**src/rtl/ofdm_pkg.sv**
```systemverilog
// Shared OFDM constants and types for the cyclic-prefix serializer.
package ofdm_pkg;

    localparam int unsigned DEF_DATA_W   = 16;
    localparam int unsigned DEF_N_POINTS = 8;
    localparam int unsigned DEF_CP_LEN   = 2;
    localparam int unsigned SYM_LEN      = DEF_N_POINTS + DEF_CP_LEN;

    typedef enum logic [1:0] {
        IDLE = 2'd0,
        CP   = 2'd1,
        DATA = 2'd2
    } cp_state_e;

    // Index of the first sample copied into the cyclic prefix.
    function automatic int unsigned cp_first_idx(input int unsigned n_points,
                                                 input int unsigned cp_len);
        return n_points - cp_len;
    endfunction

endpackage

```
**src/rtl/cp_symbol_buffer.sv**
```systemverilog
// Two-bank ping-pong symbol store. Banks are filled and drained strictly in capture order,
// so the write pointer always names the free bank whenever any bank is free.
module cp_symbol_buffer #(
    parameter int unsigned DATA_W   = 16,
    parameter int unsigned N_POINTS = 8,
    parameter int unsigned IDX_W    = $clog2(N_POINTS)
) (
    input  logic                       clk,
    input  logic                       rst,
    input  logic                       wr_en,
    input  logic [N_POINTS*DATA_W-1:0] wr_re,
    input  logic [N_POINTS*DATA_W-1:0] wr_im,
    input  logic                       rd_free,
    input  logic                       rd_next,
    input  logic [IDX_W-1:0]           rd_idx,
    output logic [1:0]                 full,
    output logic                       cur_full,
    output logic                       next_full,
    output logic [DATA_W-1:0]          rd_re,
    output logic [DATA_W-1:0]          rd_im
);

    logic [DATA_W-1:0] mem_re [2][N_POINTS];
    logic [DATA_W-1:0] mem_im [2][N_POINTS];
    logic              wr_ptr_q;
    logic              rd_ptr_q;
    logic [1:0]        full_q;
    logic [1:0]        full_d;
    logic              rd_bank;

    // Bank storage: capture all samples of a symbol into the write bank.
    always_ff @(posedge clk) begin
        if (wr_en) begin
            for (int k = 0; k < N_POINTS; k++) begin
                mem_re[wr_ptr_q][k] <= wr_re[k*DATA_W +: DATA_W];
                mem_im[wr_ptr_q][k] <= wr_im[k*DATA_W +: DATA_W];
            end
        end
    end

    // Full flags: a free and a capture in the same cycle always hit different banks.
    always_comb begin
        full_d = full_q;
        if (rd_free) begin
            full_d[rd_ptr_q] = 1'b0;
        end
        if (wr_en) begin
            full_d[wr_ptr_q] = 1'b1;
        end
    end

    // Pointer and flag registers.
    always_ff @(posedge clk) begin
        if (rst) begin
            wr_ptr_q <= 1'b0;
            rd_ptr_q <= 1'b0;
            full_q   <= 2'b00;
        end else begin
            full_q <= full_d;
            if (wr_en) begin
                wr_ptr_q <= ~wr_ptr_q;
            end
            if (rd_free) begin
                rd_ptr_q <= ~rd_ptr_q;
            end
        end
    end

    // Read mux: rd_next selects the following bank while the current one is being released.
    always_comb begin
        rd_bank = rd_ptr_q ^ rd_next;
        rd_re   = mem_re[rd_bank][rd_idx];
        rd_im   = mem_im[rd_bank][rd_idx];
    end

    assign full      = full_q;
    assign cur_full  = full_q[rd_ptr_q];
    assign next_full = full_q[~rd_ptr_q];

endmodule

```
**src/rtl/cp_insert_serializer.sv**
```systemverilog
// Cyclic-prefix insertion and parallel-to-serial conversion of IFFT output symbols.
// Emits samples N-CP_LEN..N-1 followed by 0..N-1 through a registered valid/ready port.
module cp_insert_serializer
    import ofdm_pkg::*;
#(
    parameter int unsigned DATA_W   = DEF_DATA_W,
    parameter int unsigned N_POINTS = DEF_N_POINTS,
    parameter int unsigned CP_LEN   = DEF_CP_LEN
) (
    input  logic                       clk,
    input  logic                       rst,
    input  logic                       in_valid,
    output logic                       in_ready,
    input  logic [N_POINTS*DATA_W-1:0] in_re,
    input  logic [N_POINTS*DATA_W-1:0] in_im,
    output logic                       out_valid,
    input  logic                       out_ready,
    output logic [DATA_W-1:0]          out_re,
    output logic [DATA_W-1:0]          out_im,
    output logic                       out_sop,
    output logic                       out_eop
);

    localparam int unsigned    IDX_W       = $clog2(N_POINTS);
    localparam bit             HAS_CP      = (CP_LEN > 0);
    localparam logic [IDX_W-1:0] CP_BASE   = IDX_W'(cp_first_idx(N_POINTS, CP_LEN));
    localparam logic [IDX_W-1:0] CP_LAST   = IDX_W'(HAS_CP ? CP_LEN - 1 : 0);
    localparam logic [IDX_W-1:0] N_LAST    = IDX_W'(N_POINTS - 1);
    localparam logic [IDX_W-1:0] FIRST_IDX = HAS_CP ? CP_BASE : IDX_W'(0);
    localparam cp_state_e      START_ST    = HAS_CP ? CP : DATA;

    cp_state_e          state_q, state_d;
    logic [IDX_W-1:0]   cnt_q, cnt_d;
    logic [IDX_W-1:0]   cnt_inc;
    logic               valid_q, valid_d;
    logic [DATA_W-1:0]  re_q, re_d;
    logic [DATA_W-1:0]  im_q, im_d;
    logic               sop_q, sop_d;
    logic               eop_q, eop_d;

    logic               xfer;
    logic               load;
    logic               wr_en;
    logic               rd_free;
    logic               rd_next;
    logic [IDX_W-1:0]   rd_idx;
    logic [1:0]         full;
    logic               cur_full;
    logic               next_full;
    logic [DATA_W-1:0]  rd_re;
    logic [DATA_W-1:0]  rd_im;

    assign in_ready = ~(full[0] & full[1]);
    assign wr_en    = in_valid & in_ready;
    assign xfer     = valid_q & out_ready;
    assign cnt_inc  = cnt_q + IDX_W'(1);

    cp_symbol_buffer #(
        .DATA_W   (DATA_W),
        .N_POINTS (N_POINTS),
        .IDX_W    (IDX_W)
    ) u_buffer (
        .clk       (clk),
        .rst       (rst),
        .wr_en     (wr_en),
        .wr_re     (in_re),
        .wr_im     (in_im),
        .rd_free   (rd_free),
        .rd_next   (rd_next),
        .rd_idx    (rd_idx),
        .full      (full),
        .cur_full  (cur_full),
        .next_full (next_full),
        .rd_re     (rd_re),
        .rd_im     (rd_im)
    );

    // Next-state logic: state/counter describe the sample currently held in the output register.
    always_comb begin
        state_d = state_q;
        cnt_d   = cnt_q;
        valid_d = valid_q;
        re_d    = re_q;
        im_d    = im_q;
        sop_d   = sop_q;
        eop_d   = eop_q;
        rd_free = 1'b0;
        rd_next = 1'b0;
        rd_idx  = '0;
        load    = 1'b0;

        case (state_q)
            IDLE: begin
                if (cur_full) begin
                    state_d = START_ST;
                    cnt_d   = '0;
                    rd_idx  = FIRST_IDX;
                    load    = 1'b1;
                    sop_d   = 1'b1;
                    eop_d   = 1'b0;
                end
            end
            CP: begin
                if (xfer) begin
                    load  = 1'b1;
                    sop_d = 1'b0;
                    eop_d = 1'b0;
                    if (cnt_q == CP_LAST) begin
                        state_d = DATA;
                        cnt_d   = '0;
                        rd_idx  = '0;
                    end else begin
                        cnt_d  = cnt_inc;
                        rd_idx = CP_BASE + cnt_inc;
                    end
                end
            end
            DATA: begin
                if (xfer) begin
                    if (cnt_q == N_LAST) begin
                        rd_free = 1'b1;
                        if (next_full) begin
                            // Chain straight into the next bank to avoid a bubble.
                            rd_next = 1'b1;
                            state_d = START_ST;
                            cnt_d   = '0;
                            rd_idx  = FIRST_IDX;
                            load    = 1'b1;
                            sop_d   = 1'b1;
                            eop_d   = 1'b0;
                        end else begin
                            state_d = IDLE;
                            cnt_d   = '0;
                            valid_d = 1'b0;
                            re_d    = '0;
                            im_d    = '0;
                            sop_d   = 1'b0;
                            eop_d   = 1'b0;
                        end
                    end else begin
                        cnt_d  = cnt_inc;
                        rd_idx = cnt_inc;
                        load   = 1'b1;
                        sop_d  = 1'b0;
                        eop_d  = (cnt_inc == N_LAST);
                    end
                end
            end
            default: begin
                state_d = IDLE;
                cnt_d   = '0;
                valid_d = 1'b0;
                re_d    = '0;
                im_d    = '0;
                sop_d   = 1'b0;
                eop_d   = 1'b0;
            end
        endcase

        if (load) begin
            valid_d = 1'b1;
            re_d    = rd_re;
            im_d    = rd_im;
        end
    end

    // State, counter and output registers.
    always_ff @(posedge clk) begin
        if (rst) begin
            state_q <= IDLE;
            cnt_q   <= '0;
            valid_q <= 1'b0;
            re_q    <= '0;
            im_q    <= '0;
            sop_q   <= 1'b0;
            eop_q   <= 1'b0;
        end else begin
            state_q <= state_d;
            cnt_q   <= cnt_d;
            valid_q <= valid_d;
            re_q    <= re_d;
            im_q    <= im_d;
            sop_q   <= sop_d;
            eop_q   <= eop_d;
        end
    end

    assign out_valid = valid_q;
    assign out_re    = re_q;
    assign out_im    = im_q;
    assign out_sop   = sop_q;
    assign out_eop   = eop_q;

endmodule

```
**config.mk**
```make
export PLATFORM = ihp-sg13g2
export DESIGN_NAME = cp_insert_serializer
export DESIGN_NICKNAME = d
export VERILOG_FILES = /design/src/rtl/ofdm_pkg.sv /design/src/rtl/cp_symbol_buffer.sv /design/src/rtl/cp_insert_serializer.sv
export SDC_FILE = /design/constraint.sdc
export NUM_CORES = 1
export LEC_CHECK = 0
export ABC_AREA = 1
export ABC_CLOCK_PERIOD_IN_PS = 2000
export BUFFER_PORTS_ARGS = -buffer_cell sg13g2_buf_4
export CAP_MARGIN = 40
export CORE_MARGIN = 25
export CORE_UTILIZATION = 50
export CTS_BUF_LIST = sg13g2_buf_4 sg13g2_buf_8 sg13g2_buf_16
export CTS_CLUSTER_SIZE = 5
export DETAILED_ROUTE_END_ITERATION = 7
export GPL_TIMING_DRIVEN = 0
export PLACE_DENSITY_LB_ADDON = 0.08
export SYNTH_ARGS = -nofsm -noshare
export SYNTH_HDL_FRONTEND = slang
export SYNTH_SLANG_ARGS = --single-unit
```
**constraint.sdc**
```tcl
create_clock -name clk -period 2 [get_ports clk]
set_input_delay 0.4 -clock clk [delete_from_list [all_inputs] [get_ports clk]]
set_output_delay 0.4 -clock clk [all_outputs]
set_load 0.02 [all_outputs]
```
**ihp-sg13g2_excerpts/config.mk**
```make
# Excerpt of ihp-sg13g2/config.mk
# A value set with ?= is a default, which the design's own settings replace.
export DONT_USE_CELLS += \
sg13g2_lgcp_1 \
sg13g2_sighold \
sg13g2_slgcp_1 \
sg13g2_dfrbp_2
export MIN_ROUTING_LAYER    ?= Metal2
export MAX_ROUTING_LAYER    ?= Metal5
```
**ihp-sg13g2_excerpts/tech.lef**
```lef
# Excerpt of ihp-sg13g2/lef/sg13g2_tech.lef
LAYER Metal1
  TYPE ROUTING ;
  DIRECTION HORIZONTAL ;
  PITCH 0.42 ;
  WIDTH 0.16 ;
END Metal1
LAYER Metal2
  TYPE ROUTING ;
  DIRECTION VERTICAL ;
  PITCH 0.48 ;
  WIDTH 0.20 ;
END Metal2
LAYER Metal3
  TYPE ROUTING ;
  DIRECTION HORIZONTAL ;
  PITCH 0.42 ;
  WIDTH 0.20 ;
END Metal3
LAYER Metal4
  TYPE ROUTING ;
  DIRECTION VERTICAL ;
  PITCH 0.48 ;
  WIDTH 0.20 ;
END Metal4
LAYER Metal5
  TYPE ROUTING ;
  DIRECTION HORIZONTAL ;
  PITCH 0.42 ;
  WIDTH 0.20 ;
END Metal5
# Excerpt of ihp-sg13g2/lef/sg13g2_stdcell.lef
SITE CoreSite
  CLASS CORE ;
  SIZE 0.48 BY 3.78 ;
END CoreSite
```
**ihp-sg13g2_excerpts/setRC.tcl**
```tcl
# Excerpt of ihp-sg13g2/setRC.tcl
# Resistance in kohm and capacitance in pF, per um of wire. Final timing uses extracted values instead.
set_layer_rc -layer Metal2 -resistance 2.53519E-03 -capacitance 1.69121E-04
set_layer_rc -layer Metal3 -resistance 1.54329E-03 -capacitance 1.82832E-04
set_layer_rc -layer Metal4 -resistance 6.31424E-04 -capacitance 1.66454E-04
set_layer_rc -layer Metal5 -resistance 6.84051E-04 -capacitance 8.57431E-05
set_wire_rc -signal -resistance 2.07259E-03 -capacitance 1.73072E-04
set_wire_rc -clock -resistance 2.48603E-03 -capacitance 1.44812E-04
```
**ihp-sg13g2_excerpts/cells.lib**
```liberty
/* Parts of the Liberty data used for synthesis and timing (excerpt, values as in the source). It
   holds, for a selection of cell families, the type with the most total area after synthesis of the
   first run. Some cells of the worst setup path after synthesis of the first run are included. Some
   of that path's arcs have their delay table, with only the index points near the path's slews and
   loads. Further tables are examples, with their first few index points only. Everything else is
   left out. */
/* ihp-sg13g2/lib/sg13g2_stdcell_typ_1p20V_25C.lib */
library (sg13g2_stdcell_typ_1p20V_25C) {
  delay_model : table_lookup;
  capacitive_load_unit (1,pf);
  leakage_power_unit : "1pW";
  time_unit : "1ns";
  voltage_unit : "1V";
  input_threshold_pct_fall : 50;
  input_threshold_pct_rise : 50;
  nom_temperature : 25;
  nom_voltage : 1.2;
  output_threshold_pct_fall : 50;
  output_threshold_pct_rise : 50;
  slew_lower_threshold_pct_fall : 20;
  slew_lower_threshold_pct_rise : 20;
  slew_upper_threshold_pct_fall : 80;
  slew_upper_threshold_pct_rise : 80;
  operating_conditions (sg13g2_stdcell_typ_1p20V_25C) {
    process : 1;
    temperature : 25;
    voltage : 1.2;
  }
  power_lut_template (POWER_7x7ds1) {
    variable_1 : input_transition_time;
    variable_2 : total_output_net_capacitance;
  }
  lu_table_template (TIMING_DELAY_7x7ds1) {
    variable_1 : input_net_transition;
    variable_2 : total_output_net_capacitance;
  }
  power_lut_template (passive_POWER_7x1ds1) {
    variable_1 : input_transition_time;
  }
  cell (sg13g2_a21oi_2) {
    area : 14.5152;
    pin (Y) {
      direction : "output";
      function : "!((A1*A2)+B1)";
      max_capacitance : 0.6;
      timing () {
        related_pin : "A1";
        timing_sense : negative_unate;
        timing_type : combinational;
        cell_rise (TIMING_DELAY_7x7ds1) {
          index_1 ("0.0186, 0.0966, 0.174");
          index_2 ("0.001, 0.0468, 0.078");
          values ( \
            "0.0426892, 0.17852, 0.269002", \
            "0.0672979, 0.210893, 0.301835", \
            "0.0802396, 0.238021, 0.330107" \
          );
        }
      }
    }
    pin (A1) {
      direction : "input";
      capacitance : 0.00581304;
    }
    pin (A2) {
      direction : "input";
      capacitance : 0.00608028;
    }
    pin (B1) {
      direction : "input";
      capacitance : 0.00564011;
    }
  }
  cell (sg13g2_buf_4) {
    area : 14.5152;
    pin (X) {
      direction : "output";
      function : "A";
      max_capacitance : 1.2;
      timing () {
        related_pin : "A";
        timing_sense : positive_unate;
        timing_type : combinational;
        cell_rise (TIMING_DELAY_7x7ds1) {
          index_1 ("0.0186, 0.0966");
          index_2 ("0.001, 0.0936");
          values ( \
            "0.0708627, 0.146472", \
            "0.112562, 0.189354" \
          );
        }
      }
    }
    pin (A) {
      direction : "input";
      capacitance : 0.00370215;
    }
  }
  cell (sg13g2_buf_8) {
    area : 23.5872;
    cell_leakage_power : 692.69;
    pin (X) {
      direction : "output";
      function : "A";
      max_capacitance : 2.4;
    }
    pin (A) {
      direction : "input";
      capacitance : 0.00856578;
    }
  }
  cell (sg13g2_dfrbpq_1) {
    area : 48.9888;
    cell_leakage_power : 510.516;
    pin (Q) {
      direction : "output";
      function : "IQ";
      max_capacitance : 0.3;
    }
    pin (CLK) {
      direction : "input";
      capacitance : 0.00276968;
      internal_power () {
        rise_power (passive_POWER_7x1ds1) {
          index_1 ("0.0186, 0.0966");
          values ( \
            "0.0110468, 0.0106605" \
          );
        }
      }
    }
    pin (D) {
      direction : "input";
      capacitance : 0.00141962;
    }
    pin (RESET_B) {
      direction : "input";
      capacitance : 0.00508666;
    }
    ff (IQ,IQN) {
      clear : "RESET_B'";
      clocked_on : "CLK";
      next_state : "D";
    }
  }
  cell (sg13g2_inv_1) {
    area : 5.4432;
    cell_leakage_power : 63.0032;
    pin (Y) {
      direction : "output";
      function : "!(A)";
      max_capacitance : 0.3;
      timing () {
        related_pin : "A";
        timing_sense : negative_unate;
        timing_type : combinational;
        cell_rise (TIMING_DELAY_7x7ds1) {
          index_1 ("0.0186, 0.0966, 0.174");
          index_2 ("0.001, 0.0234");
          values ( \
            "0.0205647, 0.0848969", \
            "0.0398334, 0.127379", \
            "0.0494593, 0.16103" \
          );
        }
      }
    }
    pin (A) {
      direction : "input";
      capacitance : 0.00286745;
    }
  }
  cell (sg13g2_nand2_2) {
    area : 10.8864;
    pin (Y) {
      direction : "output";
      function : "!(A*B)";
      max_capacitance : 0.6;
      timing () {
        related_pin : "A";
        timing_sense : negative_unate;
        timing_type : combinational;
        cell_fall (TIMING_DELAY_7x7ds1) {
          index_1 ("0.0186, 0.0966");
          index_2 ("0.001, 0.0468");
          values ( \
            "0.027759, 0.128487", \
            "0.0486642, 0.169885" \
          );
        }
      }
    }
    pin (A) {
      direction : "input";
      capacitance : 0.00559162;
    }
    pin (B) {
      direction : "input";
      capacitance : 0.00571313;
    }
  }
  cell (sg13g2_nand3_1) {
    area : 9.072;
    cell_leakage_power : 87.1848;
    pin (Y) {
      direction : "output";
      function : "!(A*B*C)";
      max_capacitance : 0.3;
      internal_power () {
        related_pin : "C";
        rise_power (POWER_7x7ds1) {
          index_1 ("0.0186, 0.0966, 0.174");
          index_2 ("0.001, 0.0234, 0.039");
          values ( \
            "0.00232837, 0.00234017, 0.00230095", \
            "0.00211818, 0.00223454, 0.0022288", \
            "0.00217747, 0.0021787, 0.00221017" \
          );
        }
      }
    }
    pin (A) {
      direction : "input";
      capacitance : 0.00287977;
    }
    pin (B) {
      direction : "input";
      capacitance : 0.00300949;
    }
    pin (C) {
      direction : "input";
      capacitance : 0.00297917;
    }
  }
  cell (sg13g2_o21ai_1) {
    area : 9.072;
    cell_leakage_power : 126.64;
    pin (Y) {
      direction : "output";
      function : "!((A1+A2)*B1)";
      max_capacitance : 0.3;
      timing () {
        related_pin : "A2";
        timing_sense : negative_unate;
        timing_type : combinational;
        cell_rise (TIMING_DELAY_7x7ds1) {
          index_1 ("0.0186, 0.0966");
          index_2 ("0.001, 0.0234, 0.039");
          values ( \
            "0.0584838, 0.216364, 0.323736", \
            "0.0878974, 0.251992, 0.359716" \
          );
        }
      }
    }
    pin (A1) {
      direction : "input";
      capacitance : 0.00337155;
    }
    pin (A2) {
      direction : "input";
      capacitance : 0.0033406;
    }
    pin (B1) {
      direction : "input";
      capacitance : 0.00320963;
    }
  }
}
```
==> Use of the excerpt's cells after synthesis of the first run <==
{ "synth_cell_usage": {"columns": ["lib_cell", "count", "total_area_um2"], "rows": [
  ["dfrbpq_1", 556, 27237.8],
  ["nand3_1", 581, 5270.8],
  ["o21ai_1", 521, 4726.5],
  ["inv_1", 430, 2340.6],
  ["buf_8", 50, 1179.4],
  ["a21oi_2", 32, 464.5],
  ["nand2_2", 36, 391.9],
  ["buf_4", 9, 130.6],
  ["types not in the excerpt (19)", 1243, 10822.9],
  ["total", 3458, 52564.9]
]} }

==> Slew, load and delay along the worst setup path after synthesis of the first run <==
Ideal clock, no wire load.
{ "synth_path_start": {"kind": "input to register", "port_arrival_ns": 0.4000} }
{ "synth_arcs": {"columns": ["lib_cell", "pins", "edge_in_out", "input_slew_ns", "fanout", "load_cap_pF", "arc_delay_ns"], "rows": [
  ["nand2_2", "B->Y", "rise->fall", 0.0000, 5, 0.0178, 0.0633],
  ["inv_1", "A->Y", "fall->rise", 0.0802, 3, 0.0122, 0.0770],
  ["nand3_1", "B->Y", "rise->fall", 0.0669, 2, 0.0086, 0.1172],
  ["nor2_2", "B->Y", "fall->rise", 0.0994, 3, 0.0119, 0.0919],
  ["inv_2", "A->Y", "rise->fall", 0.0786, 2, 0.0060, 0.0386],
  ["o21ai_1", "A2->Y", "fall->rise", 0.0258, 1, 0.0039, 0.0814],
  ["buf_4", "A->X", "rise->rise", 0.0757, 2, 0.0260, 0.1221],
  ["buf_16", "A->X", "rise->rise", 0.0449, 10, 0.1734, 0.1030],
  ["buf_16", "A->X", "rise->rise", 0.0572, 10, 0.0310, 0.0806],
  ["nand3_1", "C->Y", "rise->fall", 0.0235, 1, 0.0029, 0.0703],
  ["nand3_1", "B->Y", "fall->rise", 0.0521, 1, 0.0031, 0.0480],
  ["nand3_1", "B->Y", "rise->fall", 0.0398, 1, 0.0029, 0.0718],
  ["nand2_1", "B->Y", "fall->rise", 0.0522, 1, 0.0057, 0.0525],
  ["nand2_2", "A->Y", "rise->fall", 0.0427, 1, 0.0059, 0.0456],
  ["a21oi_2", "A1->Y", "fall->rise", 0.0358, 1, 0.0014, 0.0493]
]} }
{ "synth_path_end": {"arrival_ns": 1.5126, "required_ns": 1.8722, "setup_slack_ns": 0.3596} }

==> flow_metrics.py, run 1 <==
metrics = {
    "sta": {
        "maxSlewHeadroom_pct": 83.3,
        "finalSetupViolCount": 34,
        "fanout_violations": 1,
        "report.final.hold_viol_count": 0,
        "grt_setup_unrepaired": "yes",
        "fin_skew_ns": 0.0124,
        "worst_slew_pin_slew_ns": 0.420,
        "final-max-slew-violation-count": 0,
        "max_clock_freq_ghz": 0.409,
        "final_period_minus_worst_setup_slack_ns": 2.45,
        "layout_setup_ws_ns": -0.446,
        "final.period_utilization_pct": 122,
        "fin_tns_setup_ns": -10.52,
    },
    "die": {
        "num_io_pins": 296,
        "row_count": 85,
        "taps": 0,
        "fp.dieH_um": 374,
        "floorplan.die_area_um2": 140000,
        "dieWidth_um": 374,
        "placeable_area_um2": 104000,
        "initial_core_util_pct": 50.6,
    },
    "routing": {
        "firstDrtPassIters": 5,
        "metal4_wirelength_mm": 16.5,
        "num_vias": 29070,
        "drt_drc_violations_left": 0,
        "detail_route.wl_per_cell_um": 36.7,
        "metal3_wirelength_mm": 83.7,
        "drt_iter0_drc": 2415,
        "final_ant_viol_nets": 0,
        "detail_route.vias_per_cell": 5.97,
        "totalWireLength_mm": 179,
        "wirelength_metal2_mm": 76.6,
    },
    "worst_setup_path": {
        "worst_setup_path_endpoint": "out_re[2]",
        "critical_path.startpoint_type": "register",
        "worst-path-max-fanout": 8,
        "worst-setup-path-type": "reg -> reg",
        "timing.rr.end": "out_re[2]",
        "crit_arrival_ns": 2.67,
        "worst_setup_path_startpoint": "state_q[1]",
        "critical_r2r_launch": "state_q[1]",
        "depth_of_the_worst_register_to_register_path": 21,
        "critical_path.endpoint_type": "register",
        "cp_data_required_time_ns": 2.22,
        "reg2reg_setup_slack_ns": -0.45,
    },
    "cts": {
        "tritoncts": "done",
        "cts-htree-levels": 4,
        "worst_skew_pair.late_latency_ns": 0.35,
        "cts_root_buf": "sg13g2_buf_16",
        "ctsLongestPathBuffers": 3,
        "cts-buffers-inserted": 129,
        "clkSinkCount": 556,
        "cts.reportedPaths.clkPinSlew_ns": 0.02,
    },
    "synth": {
        "avgSynthCellArea_um2": 15.2,
        "seq_area_frac_synth_pct": 51.8,
        "synth_top_cell_area_share_pct": 51.8,
        "synth_seq_cells": 556,
        "synth_top_cell_by_area": "sg13g2_dfrbpq_1",
        "synth.distinct_cells": 27,
        "postSynthCellCount": 3458,
        "synth.yosys.warnings": 1,
        "synth_area_um2": 52600,
        "dominant_cells_by_area_after_synthesis": "sg13g2_dfrbpq_1 (52%), sg13g2_nand3_1 (10%), sg13g2_o21ai_1 (9.0%)",
    },
    "grt": {
        "globalRoute.totalOverflow": 0,
        "first_global_vias": 28554,
        "grt_first_pass_wirelength_mm": 245,
        "number_of_antenna_violations_at_the_first_check_in_global_routing": 0,
        "grtUsageTotal_pct": 16.3,
        "grt_max_degree": 17,
    },
    "power": {
        "power_leakage_uw": 2.58,
        "vdd_ir_drop_max_v": 0.0129,
        "report.power.total_uw": 40100,
        "powerDensity_nw_per_um2": 554,
    },
    "placement": {
        "hpwl_mm": 141,
        "postPlaceCellArea_um2": 62700,
        "place.port_buffers": 294,
        "gp_congestion": 0.530,
    },
    "finish": {
        "post_route_cells_drive_above_1_share_pct": 17.3,
        "nets": 5132,
        "post-route-cell-area_um2": 72400,
        "post-route-util_pct": 69.6,
        "area_growth_pct": 37.6,
        "diodes": 0,
    },
    "run_status": {
        "failed_checks": "max-fanout violations, negative setup slack",
        "run_status": "finished, violations left",
    },
    "hold_path": {
        "worst_hold_check_path_type": "in -> reg",
    },
    "run": {
        "cap_violations": 0,
    },
}
## registers in the layout (all words and copies together), names as in the netlist
name / cells
state_q: 2
cnt_q: 3
u_buffer.mem_im: 256
out_re: 16
u_buffer.mem_re: 256
u_buffer.wr_ptr_q: 1
out_eop: 1
u_buffer.full: 2
out_im: 16
out_valid: 1
u_buffer.rd_ptr_q: 1
out_sop: 1
## stage by stage
stage	std cells	worst slack (ns)	hold WS, ns
2_1_floorplan	4013	0.360	0.266
3_3_place_gp	4307	-0.477	0.275
3_5_place_dp	4560	-1.37	0.279
4_1_cts	4865	-0.222	0.165
5_1_grt	4872	-0.560	0.156
6_report	4872	-0.446	0.240
## metal layers
metal / up-vias / share of wire (%) / GRT usage, %
Metal1: 13921 / - / -
Metal2: 13317 / 43 / 35.4
Metal3: 1731 / 47 / 28.0
Metal4: 101 / 9.2 / 2.29
Metal5: - / 1.1 / 0.423
## critical path: stages (launching register included)
cell and delay [ns]:
sg13g2_dfrbpq_2 0.20, sg13g2_inv_4 0.03, sg13g2_nor2_2 0.09, sg13g2_buf_2 0.11, sg13g2_nand3_1 0.13, sg13g2_nor2_2 0.10, sg13g2_buf_1 0.10, sg13g2_buf_1 0.09
sg13g2_inv_2 0.03, sg13g2_o21ai_1 0.09, sg13g2_buf_4 0.14, sg13g2_buf_8 0.08, sg13g2_buf_16 0.07, sg13g2_buf_16 0.07, sg13g2_buf_16 0.07, sg13g2_buf_16 0.07
sg13g2_nand3_1 0.06, sg13g2_nand3_1 0.14, sg13g2_nand3_1 0.34, sg13g2_nand2_2 0.17, sg13g2_nand2_2 0.08, sg13g2_a21oi_2 0.06
## cell usage in the layout, fill, tap and decap left out, types with 2 or more instances in the layout
cell type        netlist  routed
sg13g2_nand3_1       581     581
sg13g2_nor2_1          7       6
sg13g2_nor2_2          3       4
sg13g2_inv_4           0       2
sg13g2_nor3_2          1       3
sg13g2_inv_1         430     428
sg13g2_tiehi           1     556
sg13g2_buf_16         13     179
sg13g2_inv_2           5       6
sg13g2_buf_1         140     411
sg13g2_nand3b_1      129     129
sg13g2_buf_4           9     337
sg13g2_a21oi_2        32      33
sg13g2_buf_2          62     121
sg13g2_buf_8          50      84
sg13g2_dfrbpq_1      556     551
sg13g2_nor3_1          4       2
sg13g2_a21oi_1        13      12
sg13g2_nand2_1       633     602
sg13g2_o21ai_1       521     521
sg13g2_nand2_2        36      67
sg13g2_nand2b_1      226     226
sg13g2_dfrbpq_2        0       5
## cells in the mapped netlist, drive strengths merged
cell,n
nand2,669
nand3,581
dfrbpq,556
o21ai,521
inv,435
buf,274
nand2b,226
nand3b,129
a21oi,45
nor2,10
nor3,5
a221oi,1
a22oi,1
and2,1
nand4,1
tiehi,1
xnor2,1
xor2,1
## power breakdown
group	switching [uW]	internal [uW]	total [uW]
Sequential	787	17700	18400
Clock	4070	9360	13400
Combinational	4880	3330	8210
Total	9740	30400	40100
## cell type report
type                    count  area, um2
tie cells                 556       4040
inverters                 435       2390
fillers                  4877      31600
clock buffers             130       5880
flip-flops and latches    556      27200
plain buffers             265       3490
repair buffers            737       9700
multi-input cells        2192      19600
clock inverters             1       5.44
## kinds of logic after synthesis
kind of cell	Yosys count	share of synthesized area [%]
flops	556	51.8
xor+xnor	2	0.0552
compound gates	568	10.1
simple gates	1622	26.8
buf+inv	709	11.1
other cells	1	0.0138
## how the worst min path moves through the flow
stage,depth (start not counted),to,startpoint
5_1_grt,3,u_buffer.mem_im[1][21],in_im[101]
3_3_place_gp,2,u_buffer.mem_im[1][92],u_buffer.mem_im[1][92]
2_1_floorplan,2,u_buffer.mem_im[0][112],u_buffer.mem_im[0][112]
6_report,3,u_buffer.mem_re[0][89],in_re[41]
4_1_cts,3,u_buffer.mem_im[0][81],in_im[33]
3_5_place_dp,2,u_buffer.mem_im[0][65],u_buffer.mem_im[0][65]
## repair_timing
action                     CTS  global route
hold buffers                 0             0
setup endpoints to repair  180           206
gates cloned                 0             0
resized for setup          295            90
pin swaps                  150           124
setup buffers              208            53
(Power assumes the default switching activity.)
==> run 2, diff against run 1 <==
- CTS_BUF_LIST: sg13g2_buf_4 sg13g2_buf_8 sg13g2_buf_16 -> sg13g2_buf_8
==> run 2 against run 1 <==
Compared with the run above:
- the run still ends with max-fanout violations, negative setup slack unresolved
- clock skew rose by 0.0018 ns
- cell count fell by 0.57%
- clock power fell by 40%
- via count fell by 0.50%
- register-to-register slack barely moved
- non-clock buffer count fell by 28
- maximum frequency fell by 0.55%
- critical endpoint is now out_re[4]
==> flow_metrics.py, run 2 (synthesis gave the netlist of run 1 again) <==
metrics = {
    "run_status": {
        "run_status": "finished, violations left",
        "failed_checks": "max-fanout violations, negative setup slack",
    },
    "sta": {
        "maxSlewHeadroom_pct": 84.5,
        "finalSetupViolCount": 33,
        "final-max-slew-violation-count": 0,
        "fin_tns_setup_ns": -9.78,
        "final_period_minus_worst_setup_slack_ns": 2.46,
        "final.period_utilization_pct": 123,
        "max_clock_freq_ghz": 0.407,
        "fanout_violations": 1,
        "fin_skew_ns": 0.0142,
        "worst_slew_pin_slew_ns": 0.390,
        "report.final.hold_viol_count": 0,
        "grt_setup_unrepaired": "yes",
        "layout_setup_ws_ns": -0.459,
    },
    "finish": {
        "n_fill_cell": 5133,
        "layout.cells.most_common_list": "sg13g2_nand2_1 (605), sg13g2_nand3_1 (581), sg13g2_tiehi (556), sg13g2_dfrbpq_1 (554), sg13g2_o21ai_1 (521)",
        "diodes": 0,
        "area_growth_pct": 32.5,
        "reg_top3": "u_buffer.mem_im x256, u_buffer.mem_re x256",
        "post-route-util_pct": 67.0,
        "post_route_cells_drive_above_1_share_pct": 17.4,
        "nets": 5104,
        "stdcell_count": 4844,
        "commonest_non_fill_non_tap_cell_in_the_layout": "sg13g2_nand2_1",
    },
    "power": {
        "powerDensity_nw_per_um2": 502,
        "vdd_ir_drop_max_v": 0.0189,
        "report.power.total_uw": 34900,
        "power_leakage_uw": 2.66,
    },
    "routing": {
        "detail_route.wl_per_cell_um": 36.5,
        "wirelength_metal2_mm": 75.3,
        "drt_iter0_drc": 2476,
        "metal4_wirelength_mm": 15.9,
        "highest-signal-layer": "Metal5",
        "metal3_wirelength_mm": 83.6,
        "num_vias": 28926,
        "totalWireLength_mm": 177,
        "firstDrtPassIters": 5,
        "drt_drc_violations_left": 0,
        "final_ant_viol_nets": 0,
        "detail_route.vias_per_cell": 5.97,
    },
    "worst_setup_path": {
        "worst-path-stages": 22,
        "crit_path_leading_delay_family": "simple AND/OR/NAND/NOR gates",
        "depth_of_the_worst_register_to_register_path": 22,
        "worstPathCellList": "buf_8 > buf_2 > xor2_1 > nand2_1 > nand2_1 > nand2_2 > nand2_2 > buf_8 > nand2_2 > buf_8 > buf_16 > buf_16 > buf_1 > buf_8 > buf_16 > nand2b_1 > nand3_1 > nand3_1 > nand3_1 > nand2_2 > nand2_2 > a21oi_2",
        "worst-path-max-fanout": 8,
        "critPathBufInv": 9,
        "critical_path.endpoint_type": "register",
        "critPathSlowestCell": "sg13g2_nand3_1",
        "cp_data_required_time_ns": 2.27,
        "worst_path_largest_cell_delay_ns": 0.33,
        "reg2reg_setup_slack_ns": -0.46,
        "worst_setup_path_endpoint": "out_re[4]",
        "critical_r2r_launch": "cnt_q[0]",
        "timing.rr.end": "out_re[4]",
        "cpMostUsedCell": "sg13g2_nand2_2",
        "worst-setup-path-type": "reg -> reg",
        "crit_arrival_ns": 2.73,
        "worst_setup_path_startpoint": "cnt_q[0]",
        "critical_path.startpoint_type": "register",
    },
    "die": {
        "floorplan.die_area_um2": 140000,
        "fp.dieH_um": 374,
        "row_count": 85,
        "num_io_pins": 296,
        "taps": 0,
        "initial_core_util_pct": 50.6,
        "placeable_area_um2": 104000,
        "dieWidth_um": 374,
    },
    "grt": {
        "globalRoute.totalOverflow": 0,
        "number_of_antenna_violations_at_the_first_check_in_global_routing": 0,
        "first_global_vias": 28412,
        "grtUsageTotal_pct": 16.2,
        "grt_max_degree": 17,
        "grt_first_pass_wirelength_mm": 243,
    },
    "cts": {
        "cts.reportedPaths.clkPinSlew_ns": 0.03,
        "cts-htree-levels": 4,
        "clkSinkCount": 556,
        "worst_skew_pair.late_latency_ns": 0.41,
        "cts_hold_buf": 0,
        "cts_root_buf": "sg13g2_buf_8",
        "ctsLongestPathBuffers": 3,
        "cts-buffers-inserted": 129,
        "tritoncts": "done",
    },
    "placement": {
        "hpwl_mm": 141,
        "placed_cells": 4560,
        "gp_congestion": 0.530,
        "place.port_buffers": 294,
        "detailedPlace.worstSlack_ns": -1.37,
    },
    "run": {
        "cap_violations": 0,
    },
    "hold_path": {
        "worst_hold_check_path_type": "in -> reg",
    },
}
-- run 2: cell count changes in the layout (fill, tap and decap cells not counted), sizes merged --
cell	change
buf	-28
-- run 2: timing repair --
action | in CTS | in global routing
hold endpoints to repair | 0 | 0
gates resized for setup | 329 | 83
setup endpoints to repair | 182 | 201
pin swaps | 150 | 125
setup buffers | 187 | 33
-- run 2: worst min-delay path by stage --
stage	from	endpoint	slack, ns	cells after the start
final	in_im[7]	u_buffer.mem_im[1][119]	0.18	3
after CTS	in_re[123]	u_buffer.mem_re[1][11]	0.13	3
after floorplan	u_buffer.mem_im[0][112]	u_buffer.mem_im[0][112]	0.27	2
after detailed placement	u_buffer.mem_im[0][65]	u_buffer.mem_im[0][65]	0.28	2
after global placement	u_buffer.mem_im[1][92]	u_buffer.mem_im[1][92]	0.27	2
after global routing	in_re[87]	u_buffer.mem_re[0][39]	0.09	3
-- run 2: per-layer routing --
layer   vias up  track usage, %
Metal1    13847               -
Metal2    13322            34.7
Metal3     1647            28.0
Metal4      110            2.27
Metal5        -           0.404
-- run 2: worst register-to-register path, delay by kind of cell, from the launching register on --
family / cells / stage delay [ns]
AOI/OAI and AO/OA: 1 / 0.06
and+or+nand+nor: 11 / 1.13
DFF: 1 / 0.20
xor gates and xnor gates: 1 / 0.14
buffers and inverters: 9 / 0.80
-- run 2: cell type report --
type	count	area [um2]	area share, %
multi-input cells	2192	19600	28.1
tie cells	556	4040	5.80
repair buffers	705	9580	13.8
inverters	435	2380	3.42
clock buffers	130	3070	4.40
flip-flops and latches	556	27200	39.1
clock inverters	1	5.44	0.00782
plain buffers	269	3720	5.34
-- run 2: where the power goes --
| group | internal (uW) | switching, uW |
|---|---|---|
| clock network | 4750 | 3300 |
| registers | 17600 | 775 |
| logic | 3580 | 4890 |
| total | 26000 | 8960 |
-- run 2: through the flow --
stage | hold WS (ns) | cell area, um2
detailed placement | 0.279 | 62700
global placement | 0.275 | 60900
finish | 0.182 | 69600
CTS | 0.130 | 69100
floorplan | 0.266 | 56600
global route | 0.0938 | 69600
==> run 3, diff against run 2 <==
- CORE_MARGIN: 25 -> not set
- PLACE_DENSITY: not set -> 0.71
- PLACE_DENSITY_LB_ADDON: 0.08 -> not set
==> run 3 against run 2 <==
Compared with the run above:
- the flow still finishes with violations (max-fanout violations, negative setup slack)
- hold slack better by 0.0064 ns
- count of clock-buffer cells in the layout did not move
- power decreased by 0.15%
- wire length fell by 3.4%
- sequential share of layout area up 0.30 points
- register-to-register slack better by 0.18 ns
- combinational power fell by 0.7%
- cell area down 0.75%
- clock power about the same
- die area fell by 7.9%
- setup slack improved by 0.18 ns
- sequential power is essentially flat
- critical endpoint is now out_re[13]
- highest routed layer unchanged
==> flow_metrics.py, run 3 (synthesis gave the netlist of run 1 again) <==
metrics = {
    "worst_setup_path": {
        "depth_of_the_worst_register_to_register_path": 19,
        "crit_arrival_ns": 2.55,
        "cpMostUsedCell": "sg13g2_nand3_1",
        "critical_path.startpoint_type": "register",
        "worst_path_largest_cell_delay_ns": 0.34,
        "critPathBufInv": 9,
        "critical_path.endpoint_type": "register",
        "worstPathCellList": "nand2_2 > inv_1 > nand3_1 > buf_1 > nor2_2 > inv_2 > o21ai_1 > buf_4 > buf_16 > buf_16 > buf_16 > buf_8 > buf_8 > nand3_1 > nand3_1 > nand3_1 > nand2_2 > nand2_2 > a21oi_2",
        "worst_setup_path_startpoint": "out_valid",
        "crit_path_leading_delay_family": "simple AND/OR/NAND/NOR gates",
        "worst-path-max-fanout": 8,
        "cp_data_required_time_ns": 2.28,
        "critical_r2r_launch": "out_valid",
        "worst-path-stages": 19,
        "critPathSlowestCell": "sg13g2_nand3_1",
        "worst-setup-path-type": "reg -> reg",
    },
    "power": {
        "clockPowerShare_pct": 23.0,
        "power.combinational.fraction_pct": 24.1,
        "power.switching_fraction_pct": 25.6,
        "power_leakage_uw": 2.69,
        "p_int_uw": 26000,
        "power_frac_seq_pct": 52.8,
        "powerDensity_nw_per_um2": 505,
        "vdd_ir_drop_max_v": 0.0143,
        "p_sw_uw": 8910,
    },
    "cts": {
        "cts-buffers-inserted": 129,
        "worst_skew_pair.late_latency_ns": 0.41,
        "clkSinkCount": 556,
        "cts_root_buf": "sg13g2_buf_8",
        "cts.reportedPaths.clkPinSlew_ns": 0.03,
        "tritoncts": "done",
        "cts-htree-levels": 4,
        "ctsLongestPathBuffers": 3,
        "cts_hold_buf": 0,
    },
    "routing": {
        "num_vias": 28192,
        "final_ant_viol_nets": 0,
        "drt_iter0_drc": 2142,
        "totalWireLength_mm": 171,
        "detail_route.vias_per_cell": 5.91,
        "firstDrtPassIters": 5,
        "drt_drc_violations_left": 0,
        "detail_route.wl_per_cell_um": 35.8,
    },
    "die": {
        "fp.dieH_um": 359,
        "row_count": 85,
        "num_io_pins": 296,
        "initial_core_util_pct": 50.6,
        "placeable_area_um2": 104000,
        "floorplan.die_area_um2": 129000,
        "taps": 0,
        "dieWidth_um": 359,
    },
    "placement": {
        "place.port_buffers": 294,
        "hpwl_mm": 137,
        "gp_congestion": 0.543,
        "postPlaceCellArea_um2": 62700,
    },
    "finish": {
        "sequential_cell_area_in_the_final_layout_um2": 27200,
        "reg_top3": "u_buffer.mem_im x256, u_buffer.mem_re x256",
        "nets": 5029,
        "area_growth_pct": 31.5,
        "commonest_non_fill_non_tap_cell_in_the_layout": "sg13g2_nand2_1",
        "multi_input_gate_area_in_the_final_layout_um2": 19600,
        "layout.cells.most_common_list": "sg13g2_nand2_1 (605), sg13g2_nand3_1 (581), sg13g2_tiehi (556), sg13g2_dfrbpq_1 (554), sg13g2_o21ai_1 (521)",
        "post-route-cell-area_um2": 69100,
        "post-route-util_pct": 66.5,
        "diodes": 0,
        "post_route_cells_drive_above_1_share_pct": 17.4,
        "n_fill_cell": 5142,
    },
    "sta": {
        "worst_slew_pin_slew_ns": 0.402,
        "report.final.hold_viol_count": 0,
        "final-max-slew-violation-count": 0,
        "fanout_violations": 1,
        "final_period_minus_worst_setup_slack_ns": 2.28,
        "max_clock_freq_ghz": 0.440,
        "finalSetupViolCount": 32,
        "layout_setup_ws_ns": -0.275,
        "maxSlewHeadroom_pct": 84.0,
        "fin_skew_ns": 0.0196,
        "final.period_utilization_pct": 114,
        "grt_setup_unrepaired": "yes",
    },
    "grt": {
        "grt_max_degree": 17,
        "first_global_vias": 28224,
        "grtUsageTotal_pct": 16.8,
        "globalRoute.totalOverflow": 0,
        "number_of_antenna_violations_at_the_first_check_in_global_routing": 0,
        "grt_first_pass_wirelength_mm": 235,
    },
    "run": {
        "cap_violations": 0,
    },
    "hold_path": {
        "worst_hold_check_path_type": "in -> reg",
        "hold_path.startpoint": "in_im[4]",
        "hold-path-cell-count": 3,
    },
    "run_status": {
        "failed_checks": "max-fanout violations, negative setup slack",
        "run_status": "finished, violations left",
    },
}
run 3: final cells by class:
cell class	count	area share, %
repair buffers	631	13.1
multi-input cells	2192	28.3
clock buffers	130	4.44
plain buffers	268	5.44
flip-flops and latches	556	39.4
inverters	435	3.45
clock inverters	1	0.00788
tie cells	556	5.84
run 3: metal layers:
metal,vias up,track usage [%],routed length [um]
Metal4,132,3.20,15400
Metal2,12873,33.4,69000
Metal3,1475,30.6,84200
Metal5,-,0.395,2080
Metal1,13712,-,-
run 3: worst paths after layout:
check / end / slack, ns
min: u_buffer.mem_im[0][116] / 0.19
min reg2reg: u_buffer.mem_re[0][13] / 0.28
max: out_re[13] / -0.28
max reg2reg: out_re[13] / -0.28
run 3: stage by stage:
stage                     setup WS (ns)  hold slack [ns]  power [uW]  setup TNS, ns  cells
after global routing             -0.399            0.108       35800          -9.76   4769
final                            -0.275            0.189       34900          -6.19   4769
after floorplan                   0.360            0.266       22700              0   4013
after CTS                        -0.209            0.136       34100          -4.07   4757
after detailed placement          -1.33            0.279       25800         -59.28   4560
after global placement           -0.338            0.275       25200          -7.79   4307
run 3: power by group through the flow:
stage	logic, uW	clock network, uW	registers, uW
CTS	7830	7920	18400
detailed placement	7270	0	18500
global placement	6740	0	18500
global route	8910	8370	18500
floorplan	4430	0	18200
finish	8410	8030	18400
run 3: repair_timing:
action,in CTS,in global routing
endpoints found under the setup margin,208,167
setup buffers,88,25
gates resized for setup,292,118
pin swaps,133,118
run 3: worst min-delay path, cell delays in order:
cell and delay [ns]:
sg13g2_buf_4 0.06, sg13g2_inv_1 0.04, sg13g2_o21ai_1 0.06
